===== config.mk =====
export PLATFORM = ihp-sg13g2
export DESIGN_NAME = c_align
export DESIGN_NICKNAME = d
export VERILOG_FILES = /design/src/rtl/c_align.sv
export SDC_FILE = /design/constraint.sdc
export NUM_CORES = 1
export LEC_CHECK = 0
export BUFFER_PORTS_ARGS = -buffer_cell sg13g2_buf_2
export CORE_ASPECT_RATIO = 0.9
export CORE_MARGIN = 25
export CORE_UTILIZATION = 27
export DETAILED_ROUTE_END_ITERATION = 8
export HOLD_SLACK_MARGIN = 0.02
export PLACE_DENSITY = 0.51
export SYNTH_ARGS = -nofsm -noshare
export SYNTH_HDL_FRONTEND = slang
export SYNTH_SLANG_ARGS = --single-unit

===== constraint.sdc =====
create_clock -name clk -period 1.6 [get_ports clk]
set_input_delay 0.08 -clock clk [delete_from_list [all_inputs] [get_ports clk]]
set_output_delay 0.08 -clock clk [all_outputs]
set_load 0.02 [all_outputs]

===== src/rtl/c_align.sv =====
// Fetch-side instruction aligner: turns word-aligned fetch words into one 16- or
// 32-bit instruction per handshake, stitching 32-bit instructions across words.
module c_align #(
  parameter logic [31:0] RESET_PC = 32'h0000_0000
) (
  input  logic        clk,
  input  logic        rst,
  input  logic        flush_i,
  input  logic [31:0] flush_pc_i,
  input  logic        fw_valid_i,
  input  logic [31:0] fw_data_i,
  output logic        fw_ready_o,
  output logic        ins_valid_o,
  input  logic        ins_ready_i,
  output logic [31:0] ins_o,
  output logic        ins_c_o,
  output logic [31:0] ins_pc_o
);

  localparam logic [1:0] S_EMPTY = 2'd0;
  localparam logic [1:0] S_HALF  = 2'd1;
  localparam logic [1:0] S_SKIP  = 2'd2;

  logic [1:0]  state_q, state_d;
  logic [15:0] hb_q, hb_d;
  logic [31:0] pc_q, pc_d;
  logic        hs;
  logic        fw_c;
  logic        hb_c;

  assign fw_c = (fw_data_i[1:0] != 2'b11);
  assign hb_c = (hb_q[1:0] != 2'b11);
  assign hs   = ins_valid_o & ins_ready_i;

  always_ff @(posedge clk) begin
    if (rst) begin
      state_q <= RESET_PC[1] ? S_SKIP : S_EMPTY;
      pc_q    <= {RESET_PC[31:1], 1'b0};
      hb_q    <= 16'h0;
    end else begin
      state_q <= state_d;
      pc_q    <= pc_d;
      hb_q    <= hb_d;
    end
  end

  // Flush overrides any handshake or SKIP consumption in the same cycle.
  always_comb begin
    state_d = state_q;
    pc_d    = pc_q;
    hb_d    = hb_q;
    if (flush_i) begin
      state_d = flush_pc_i[1] ? S_SKIP : S_EMPTY;
      pc_d    = {flush_pc_i[31:1], 1'b0};
      hb_d    = 16'h0;
    end else begin
      case (state_q)
        S_EMPTY: begin
          if (hs) begin
            if (fw_c) begin
              hb_d    = fw_data_i[31:16];
              state_d = S_HALF;
              pc_d    = pc_q + 32'd2;
            end else begin
              pc_d    = pc_q + 32'd4;
            end
          end
        end
        S_HALF: begin
          if (hs) begin
            if (hb_c) begin
              state_d = S_EMPTY;
              pc_d    = pc_q + 32'd2;
            end else begin
              hb_d    = fw_data_i[31:16];
              pc_d    = pc_q + 32'd4;
            end
          end
        end
        S_SKIP: begin
          if (fw_valid_i) begin
            hb_d    = fw_data_i[31:16];
            state_d = S_HALF;
          end
        end
        default: state_d = S_EMPTY;
      endcase
    end
  end

  // Handshake: a word or instruction transfers in a cycle where valid and ready are both high.
  always_comb begin
    ins_valid_o = 1'b0;
    fw_ready_o  = 1'b0;
    ins_o       = 32'h0;
    ins_c_o     = 1'b0;
    ins_pc_o    = pc_q;
    if (!rst && !flush_i) begin
      case (state_q)
        S_EMPTY: begin
          ins_valid_o = fw_valid_i;
          if (fw_valid_i) begin
            ins_o   = fw_c ? {16'h0, fw_data_i[15:0]} : fw_data_i;
            ins_c_o = fw_c;
          end
          fw_ready_o = fw_valid_i & ins_ready_i;
        end
        S_HALF: begin
          if (hb_c) begin
            ins_valid_o = 1'b1;
            ins_o       = {16'h0, hb_q};
            ins_c_o     = 1'b1;
          end else begin
            ins_valid_o = fw_valid_i;
            ins_o       = {fw_data_i[15:0], hb_q};
            fw_ready_o  = fw_valid_i & ins_ready_i;
          end
        end
        S_SKIP: fw_ready_o = 1'b1;
        default: ;
      endcase
    end
  end

endmodule


==> results of run 1 <==
## worst max-delay path, delay by kind of cell, from the launching register on
kind            cells  cell delay (ps)
buf+inv             1              120
compound gates      2              300
simple gates        3              530
flops               1              210
mux                 1              200
## power groups by stage
stage	registers (W)	clock network [W]	logic (W)
6_report	0.00176	0.000766	0.000390
5_1_grt	0.00177	0.000842	0.000432
4_1_cts	0.00176	0.000795	0.000390
3_5_place_dp	0.00178	0	0.000388
3_3_place_gp	0.00178	0	0.000384
2_1_floorplan	0.00180	0	0.000202
## final timing paths
check | cells after the start | slack (ps) | endpoint
max | 7 | 120 | ins_pc_o[18]
min reg2reg | 2 | 290 | hb_q[2]
max reg2reg | 7 | 120 | ins_pc_o[18]
min | 3 | 60 | ins_pc_o[30]
## registers in the layout (all words and copies together) (netlist names)
signal	cells
ins_pc_o	31
hb_q	16
state_q	2
## area by class of cell
type                            count  share of cell area, %
Multi-Input combinational cell    330                   41.0
Sequential cell                    49                   30.3
Timing Repair Buffer              184                   20.0
Tie cell                           50                   4.59
Clock buffer                        9                   2.68
Inverter                           13                  0.917
Clock inverter                      7                  0.481
## cells by family after synthesis
| family | Yosys count | synth area share, % |
|---|---|---|
| simple gates | 181 | 26.4 |
| mux | 4 | 1.20 |
| buf+inv | 51 | 8.46 |
| other cells | 2 | 0.235 |
| compound gates | 122 | 19.4 |
| xor+xnor | 23 | 5.41 |
| flops | 49 | 38.9 |
## per-layer routing
metal / GRT usage (%) / part of all wire (%) / vias up
Metal5: 0 / 0 / -
Metal4: 0.220 / 1.6 / 0
Metal1: - / - / 1930
Metal2: 14.9 / 56 / 1598
Metal3: 9.22 / 42 / 68
## cells in the final DEF (no fill, tap or decap), drive strengths merged
cell type	count
or2	2
dfrbpq	49
a21o	4
xor2	7
nand3	11
nand3b	1
nand2	42
xnor2	16
or4	4
nor2b	4
or3	1
a21oi	50
and2	9
tielo	1
a22oi	38
and4	1
inv	20
nor2	47
nand4	14
mux2	4
tiehi	49
nand2b	19
o21ai	30
buf	193
nor3	11
nor4	15
## stage by stage
stage | setup WS, ps | area, µm² | hold WS [ps]
after global routing | 0.0339 | 7910 | 49.3
final | 120 | 7910 | 63.1
after global placement | 150 | 7640 | 249
after CTS | 67.1 | 7890 | 48.4
after detailed placement | 116 | 7640 | 250
after floorplan | 183 | 6530 | 176
## Yosys cell counts (all sizes together)
| master | number | share of area (%) |
|---|---|---|
| xor2 | 7 | 1.6 |
| nor4 | 15 | 3.3 |
| nor2 | 47 | 5.6 |
| tielo | 1 | 0.12 |
| dfrbpq | 49 | 39 |
| dlygate4sd2 | 1 | 0.24 |
| tiehi | 1 | 0.12 |
| or4 | 4 | 0.94 |
| mux2 | 4 | 1.2 |
| and2 | 9 | 1.3 |
| buf | 37 | 7.1 |
| nand3b | 1 | 0.21 |
| a21oi | 50 | 7.5 |
| inv | 13 | 1.2 |
| a22oi | 38 | 6.7 |
| nand4 | 14 | 2.5 |
| and4 | 1 | 0.24 |
| xnor2 | 16 | 3.8 |
| nor3 | 11 | 1.6 |
| nand2b | 19 | 2.9 |
| or3 | 1 | 0.21 |
| nand2 | 42 | 5.1 |
| nor2b | 4 | 0.59 |
| nand3 | 11 | 1.6 |
| or2 | 2 | 0.29 |
| a21o | 4 | 0.82 |
| o21ai | 30 | 4.4 |
## what timing repair did
item | CTS | global route
gates resized for setup | 0 | 3
setup buffers | 0 | 2
hold endpoints to repair | 0 | 0
endpoints found under the setup margin | 0 | 22
==> reports/qor.tcl, run 1 <==
set qor(run_status) {finished, final reports clean}
set qor(crit_arrival_ps) 1540
set qor(ys_warn_count) 1
set qor(timing.critical_path.from_type) {register}
set qor(syn_inst) 432
set qor(finalNetCount) 706
set qor(worst_vdd_rail_ir_drop_mv) 5.43
set qor(clk_path_buf_depth) 2
set qor(worst_pin_slew_ps) 255
set qor(rsz_0062_raised_after_global_routing) {false}
set qor(route.detailed.vias_per_inst) 5.60
set qor(layout.area.seq_mm2) 0.00240
set qor(die_height_um) 194
set qor(critPathCaptureType) {register}
set qor(leakagePower_nw) 913
set qor(setup_viol) 0
set qor(clock-root-buffer) {sg13g2_buf_8}
set qor(detail_route.wl_per_cell_um) 28.3
set qor(fmaxAchievable_mhz) 676
set qor(skew_ps) 2.23
set qor(cts.sinks) 49
set qor(clock_power_share_pct) 26.3
set qor(cpPeakStageDelay_ps) 230
set qor(htree_levels) 3
set qor(placeableCoreArea_mm2) 0.0222
set qor(grt_pass1_vias) 3827
set qor(drv_fanout) 0
set qor(synth.yosys.seq_area_share_pct) 38.9
set qor(num_tap_cells) 0
set qor(p_sw_share_pct) 21.0
set qor(finalHoldViolations) 0
set qor(drive_gt1_share_pct) 25.1
set qor(yosysUniqueCellTypes) 37
set qor(wl_metal4_um) 296
set qor(hp-start) {flush_pc_i[30]}
set qor(tritoncts) {built}
set qor(antenna_violating_nets_post_route) 0
set qor(power.share.sequential_pct) 60.4
set qor(std_cell_rows) 37
set qor(slew-limit-headroom_pct) 89.8
set qor(grt_remaining_overflow) 0
set qor(p_int_w) 0.00230
set qor(antenna_found_initial) 0
set qor(routed_wl_um) 18200
set qor(overall_via_count_from_detail_route) 3596
set qor(ys_ff_latch) 49
set qor(worstPathCellList) {nand4_1 -> buf_2 -> or4_1 -> a21o_1 -> nor4_2 -> mux2_1 -> a21oi_2}
set qor(core_occupancy_in_the_finished_layout_pct) 35.6
set qor(metal3_wirelength_um) 7710
set qor(fill_cells) 1528
set qor(cts-hold-fix-buffers) 0
set qor(layoutNonFillerInstCount) 642
set qor(cap_violations) 0
set qor(synth.cell_area_mm2) 0.00618
set qor(floorplan.die_area_mm2) 0.0405
set qor(metal2_length_um) 10200
set qor(port_buffers) 133
set qor(global_route_wire_length_before_repair_um) 27100
set qor(drt_pre_antenna_iters) 4
set qor(postSynthAreaPerCell_um2) 14.3
set qor(total_power_divided_by_cell_area_mw_per_mm2) 369
set qor(period_share_pct) 92.5
set qor(cts.reportedPaths.clkPinSlew_ps) 30
set qor(n_antenna_cell) 0
set qor(hold_class) {in -> reg}
set qor(final.min_clock_period_ps) 1480
set qor(critical_path_peak_fanout) 8
set qor(place.detailed.instances) 624
set qor(slew_violations) 0
set qor(drt_iter0_drc) 179
set qor(top_level_ports) 136
set qor(crit_type) {reg -> reg}
set qor(required_ps) 1660
set qor(timing.critical_path.from) {ins_pc_o[11]}
set qor(multi_input_area_mm2) 0.00324
set qor(power_w) 0.00292
set qor(grt_start_max_net_pins) 9
set qor(die_width_um) 209
set qor(crit-reg2reg-launch) {ins_pc_o[11]}
set qor(remaining_drc_errors) 0
set qor(gr-usage-all-layers_pct) 5.91
set qor(power.switching_w) 0.000612
set qor(hpwlAfterDp_um) 15500
set qor(area_growth_pct) 28.1
set qor(place_congestion) 0.514
set qor(worst_skew_pair.late_latency_ps) 180
set qor(finalSetupTns_ps) 0
set qor(tritoncts.num_buffers) 9
set qor(critical-path-slowest-cell) {sg13g2_a21o_1}
set qor(starting_utilization_of_the_core_area_pct) 27.8
set qor(power_frac_comb_pct) 13.4
Note: power is estimated with default switching activity, not from simulation.
==> run 2, diff against run 1 <==
Settings changed: REMOVE_ABC_BUFFERS set to 1.
==> run 2 against run 1 <==
Compared with the run above:
- maximum frequency down 0.35%
- non-clock buffer count up 3
- total power down 0.17%
- global-route usage down 0.060 points
- sequential share of layout area down 0.16 points
- clock power down 0.5%
- design area up 0.53%
- cell count up 0.47%
- first-iteration DRC count up 6.1%
- setup slack worse by 5.2 ps
- largest cell class unchanged
- largest power group unchanged
- highest routed layer is now Metal5
==> reports/qor.tcl, run 2 (same netlist as run 1, synthesis figures left out) <==
set qor(clock-root-buffer) {sg13g2_buf_8}
set qor(regToRegSetupSlack_ps) 150
set qor(cts-hold-fix-buffers) 0
set qor(mostFrequentLayoutCell) {sg13g2_buf_2}
set qor(global_route_wire_length_before_repair_um) 26900
set qor(period_share_pct) 92.8
set qor(placement.setup.worst_slack_ps) 90.0
set qor(cts.reportedPaths.clkPinSlew_ps) 30
set qor(cap_violations) 0
set qor(worst_r2r_path_depth) 7
set qor(grt_remaining_overflow) 0
set qor(critical-path-slowest-cell) {sg13g2_nor2_1}
set qor(grt_pass1_vias) 3762
set qor(required_ps) 1520
set qor(gr-usage-all-layers_pct) 5.85
set qor(tritoncts.num_buffers) 9
set qor(slew-limit-headroom_pct) 81.8
set qor(overall_via_count_from_detail_route) 3640
set qor(metal2_length_um) 8620
set qor(final.min_clock_period_ps) 1490
set qor(path_buf_inv) 2
set qor(mostFrequentLayoutCells) {sg13g2_buf_2 (136), sg13g2_dfrbpq_1 (49), sg13g2_tiehi (49), sg13g2_buf_1 (49), sg13g2_a21oi_1 (48)}
set qor(finalNetCount) 709
set qor(cts.sinks) 49
set qor(antenna_found_initial) 0
set qor(worst_skew_pair.late_latency_ps) 170
set qor(crit-reg2reg-launch) {ins_pc_o[5]}
set qor(route.detailed.vias_per_inst) 5.64
set qor(leakagePower_nw) 919
set qor(hold_path_end) {ins_pc_o[30]}
set qor(worst_slack_ps) 114
set qor(worstPathCellList) {nand2_2 -> nor2_1 -> buf_1 -> a22oi_1 -> nor2_1 -> buf_2}
set qor(flip_flop_count_of_the_largest_register_after_layout) 31
set qor(timing.critical_path.from_type) {register}
set qor(n_antenna_cell) 0
set qor(top_level_ports) 136
set qor(grt_start_max_net_pins) 9
set qor(dpl_cell_area_mm2) 0.00769
set qor(worst_pin_slew_ps) 456
set qor(floorplan.die_area_mm2) 0.0405
set qor(fmaxAchievable_mhz) 673
set qor(holdPathStages) 3
set qor(remaining_drc_errors) 0
set qor(fill_cells) 1492
set qor(hp-start) {flush_pc_i[30]}
set qor(hold-worst-slack_ps) 69.8
set qor(cpLargestDelayFamily) {simple AND/OR/NAND/NOR gates}
set qor(hold_class) {in -> reg}
set qor(setup_viol) 0
set qor(hpwlAfterDp_um) 15200
set qor(drt_pre_antenna_iters) 4
set qor(crit_arrival_ps) 1410
set qor(cpPeakStageDelay_ps) 390
set qor(critical_path_peak_fanout) 8
set qor(total_power_divided_by_cell_area_mw_per_mm2) 366
set qor(core_occupancy_in_the_finished_layout_pct) 35.8
set qor(final_design_area_no_fill_mm2) 0.00796
set qor(routed_wl_um) 17900
set qor(die_width_um) 209
set qor(slew_violations) 0
set qor(drv_fanout) 0
set qor(drive_gt1_share_pct) 25.0
set qor(port_buffers) 133
set qor(drt_iter0_drc) 190
set qor(starting_utilization_of_the_core_area_pct) 27.8
set qor(die_height_um) 194
set qor(reg2reg_to) {ins_pc_o[18]}
set qor(placeableCoreArea_mm2) 0.0222
set qor(finalHoldViolations) 0
set qor(std_cell_rows) 37
set qor(worst_vdd_rail_ir_drop_mv) 11.0
set qor(critPathCaptureType) {output pin}
set qor(crit_type) {reg -> out}
set qor(power_w) 0.00291
set qor(wl_metal4_um) 572
set qor(rsz_0062_raised_after_global_routing) {false}
set qor(place_congestion) 0.580
set qor(detail_route.wl_per_cell_um) 27.8
set qor(metal3_wirelength_um) 8760
set qor(crit_top_cell) {sg13g2_nor2_1}
set qor(clk_path_buf_depth) 2
set qor(skew_ps) 2.94
set qor(run_status) {finished, final reports clean}
set qor(htree_levels) 3
set qor(num_tap_cells) 0
set qor(antenna_violating_nets_post_route) 0
set qor(area_growth_pct) 28.8
set qor(tritoncts) {built}
[run 2: cell count changes in the layout (fill, tap and decap cells not counted)]
cell	previous run	this run
sg13g2_buf_4	0	1
sg13g2_buf_1	46	49
sg13g2_buf_8	9	10
sg13g2_buf_2	138	136
[run 2: worst max-delay path by stage]
stage,start,depth (start not counted),endpoint,slack (ps)
6_report,hb_q[1],6,ins_o[23],110
5_1_grt,state_q[1],9,hb_q[2],0.3
4_1_cts,ins_pc_o[5],6,ins_pc_o[18],80
3_5_place_dp,ins_pc_o[6],6,ins_pc_o[18],90
3_3_place_gp,ins_pc_o[5],6,ins_pc_o[18],130
2_1_floorplan,flush_i,3,fw_ready_o,-440
[run 2: area by class of cell]
type	instances	area [µm²]	area share (%)
multi-input combinational	330	3240	40.8
clock inverter	7	38.1	0.479
tie	50	363	4.56
inverter	13	72.6	0.912
sequential	49	2400	30.2
clock buffer	9	212	2.67
timing repair buffer	187	1630	20.5
[run 2: per-layer routing]
| layer | GRT usage [%] | part of all wire [%] |
|---|---|---|
| Metal4 | 0.0660 | 3.2 |
| Metal5 | 0 | 0.011 |
| Metal3 | 10.2 | 49 |
| Metal2 | 13.6 | 48 |
[run 2: power by group]
| part | internal (W) | total, W | switching, W |
|---|---|---|---|
| Clock | 0.000428 | 0.000762 | 0.000333 |
| Sequential | 0.00172 | 0.00176 | 0.0000370 |
| Combinational | 0.000157 | 0.000391 | 0.000234 |
[run 2: timing repair]
item                                    in CTS  in global routing
setup buffers                                0                  2
resized for setup                            0                  1
endpoints found under the setup margin       0                  7
[run 2: metrics by stage]
step | std cells | TNS (ps)
after floorplan | 442 | -17440
after global placement | 627 | 0
after detailed placement | 627 | 0
after CTS | 643 | 0
after global routing | 645 | 0
final | 645 | 0
[run 2: worst min-delay path: stages]
cell and delay [ps]:
sg13g2_buf_2 60, sg13g2_nand2_1 30, sg13g2_o21ai_1 40
==> run 3, diff against run 2 <==
Settings changed: SETUP_SLACK_MARGIN set to 0.3.
==> run 3 against run 2 <==
Compared with the run above:
- largest power group unchanged
- largest cell class unchanged
- via count grew 3.5%
- wire length grew 4.3%
- hold slack lost 2.0 ps
- critical path depth grew 1
- register-to-register slack gained 90 ps
==> reports/qor.tcl, run 3 (same netlist as run 1, synthesis figures left out) <==
set qor(mostFrequentLayoutCells) {sg13g2_buf_2 (145), sg13g2_buf_1 (64), sg13g2_tiehi (49)}
set qor(drive_gt1_share_pct) 32.1
set qor(crit_arrival_ps) 1410
set qor(fmaxAchievable_mhz) 738
set qor(grt_remaining_overflow) 0
set qor(fill_cells) 1469
set qor(worst_vdd_rail_ir_drop_mv) 8.79
set qor(num_tap_cells) 0
set qor(hold_class) {in -> reg}
set qor(cts.reportedPaths.clkPinSlew_ps) 30
set qor(antenna_found_initial) 0
set qor(setup_viol) 0
set qor(timing.critical_path.from_type) {register}
set qor(clk_path_buf_depth) 2
set qor(dpl_cell_area_mm2) 0.00769
set qor(required_ps) 1650
set qor(leakagePower_nw) 887
set qor(place_congestion) 0.580
set qor(flip_flop_count_of_the_largest_register_after_layout) 31
set qor(overall_via_count_from_detail_route) 3769
set qor(placeableCoreArea_mm2) 0.0222
set qor(core_occupancy_in_the_finished_layout_pct) 38.8
set qor(hold_path_end) {ins_pc_o[30]}
set qor(crit-reg2reg-launch) {ins_pc_o[9]}
set qor(tritoncts.num_buffers) 9
set qor(mostFrequentLayoutCell) {sg13g2_buf_2}
set qor(drt_iter0_drc) 172
set qor(routed_wl_um) 18700
set qor(run_status) {finished, final reports clean}
set qor(final_design_area_no_fill_mm2) 0.00862
set qor(finalHoldViolations) 0
set qor(std_cell_rows) 37
set qor(finalNetCount) 747
set qor(grt_pass1_vias) 3852
set qor(cts-hold-fix-buffers) 0
set qor(hold-worst-slack_ps) 67.8
set qor(crit_type) {reg -> reg}
set qor(drv_fanout) 0
set qor(critical_path_peak_fanout) 3
set qor(cts.sinks) 49
set qor(gr-usage-all-layers_pct) 5.98
set qor(htree_levels) 3
set qor(holdPathStages) 3
set qor(die_width_um) 209
set qor(period_share_pct) 84.7
set qor(worst_pin_slew_ps) 275
set qor(antenna_violating_nets_post_route) 0
set qor(starting_utilization_of_the_core_area_pct) 27.8
set qor(hpwlAfterDp_um) 15200
set qor(critPathCaptureType) {register}
set qor(clock-root-buffer) {sg13g2_buf_8}
set qor(slew_violations) 0
set qor(rsz_0062_raised_after_global_routing) {true}
set qor(die_height_um) 194
set qor(top_level_ports) 136
set qor(worst_skew_pair.late_latency_ps) 180
set qor(regToRegSetupSlack_ps) 240
set qor(port_buffers) 133
set qor(total_power_divided_by_cell_area_mw_per_mm2) 345
set qor(worst_r2r_path_depth) 7
set qor(detail_route.wl_per_cell_um) 27.4
set qor(power_w) 0.00297
set qor(grt_start_max_net_pins) 9
set qor(reg2reg_to) {ins_pc_o[25]}
set qor(final.min_clock_period_ps) 1360
set qor(tritoncts) {built}
set qor(cap_violations) 0
set qor(drt_pre_antenna_iters) 4
set qor(skew_ps) 3.71
set qor(floorplan.die_area_mm2) 0.0405
set qor(remaining_drc_errors) 0
set qor(hp-start) {flush_pc_i[30]}
set qor(slew-limit-headroom_pct) 89.0
set qor(n_antenna_cell) 0
set qor(area_growth_pct) 39.5
set qor(route.detailed.vias_per_inst) 5.52
set qor(global_route_wire_length_before_repair_um) 27600
## run 3: cell types whose count changed in the layout (fill, tap and decap cells not counted), sizes merged
cell  previous run  this run
buf            196       234
## run 3: worst max-delay path: stages, from the launching register on
cell and delay (ps):
sg13g2_dfrbpq_2 190, sg13g2_nand4_1 150, sg13g2_buf_2 120, sg13g2_or4_1 170, sg13g2_or4_1 240, sg13g2_nor4_2 170, sg13g2_xnor2_1 120, sg13g2_a21oi_1 70
## run 3: power breakdown
group          internal (W)  switching (W)
Combinational      0.000194       0.000253
Clock              0.000428       0.000337
Sequential          0.00173      0.0000335
Total               0.00235       0.000623
## run 3: how the worst max path moves through the flow
stage / start / to / slack (ps) / cells past startpoint
finish: ins_pc_o[9] / ins_pc_o[25] / 240 / 7
global route: ins_pc_o[19] / ins_pc_o[23] / 180 / 7
CTS: ins_pc_o[8] / ins_pc_o[23] / 230 / 7
detailed placement: ins_pc_o[6] / ins_pc_o[18] / 90 / 6
global placement: ins_pc_o[5] / ins_pc_o[18] / 130 / 6
floorplan: flush_i / fw_ready_o / -440 / 3
## run 3: timing repair
| action | CTS | global route |
|---|---|---|
| gates resized for setup | 36 | 37 |
| setup buffers | 19 | 21 |
| endpoints found under the setup margin | 71 | 65 |
| pin swaps | 20 | 32 |
## run 3: metal layers
layer,vias up,track usage (%),wire length (µm)
Metal1,2003,-,-
Metal3,75,10.3,8960
Metal5,-,0,28
Metal2,1687,14.0,9370
Metal4,4,0.0110,360
## run 3: area by class of cell
type                       instances  area [µm²]  area share [%]
tie                               50         363            4.21
clock buffer                       9         212            2.46
inverter                          13        74.4           0.863
multi-input combinational        330        3370            39.1
timing repair buffer             225        2130            24.8
sequential                        49        2420            28.1
clock inverter                     7        38.1           0.442
## run 3: stage by stage
stage / TNS (ps) / cells / setup WS (ps)
finish: 0 / 683 / 245
global route: 0 / 683 / 178
CTS: 0 / 662 / 232
detailed placement: 0 / 627 / 90.0
global placement: 0 / 627 / 134
floorplan: -17440 / 442 / -437
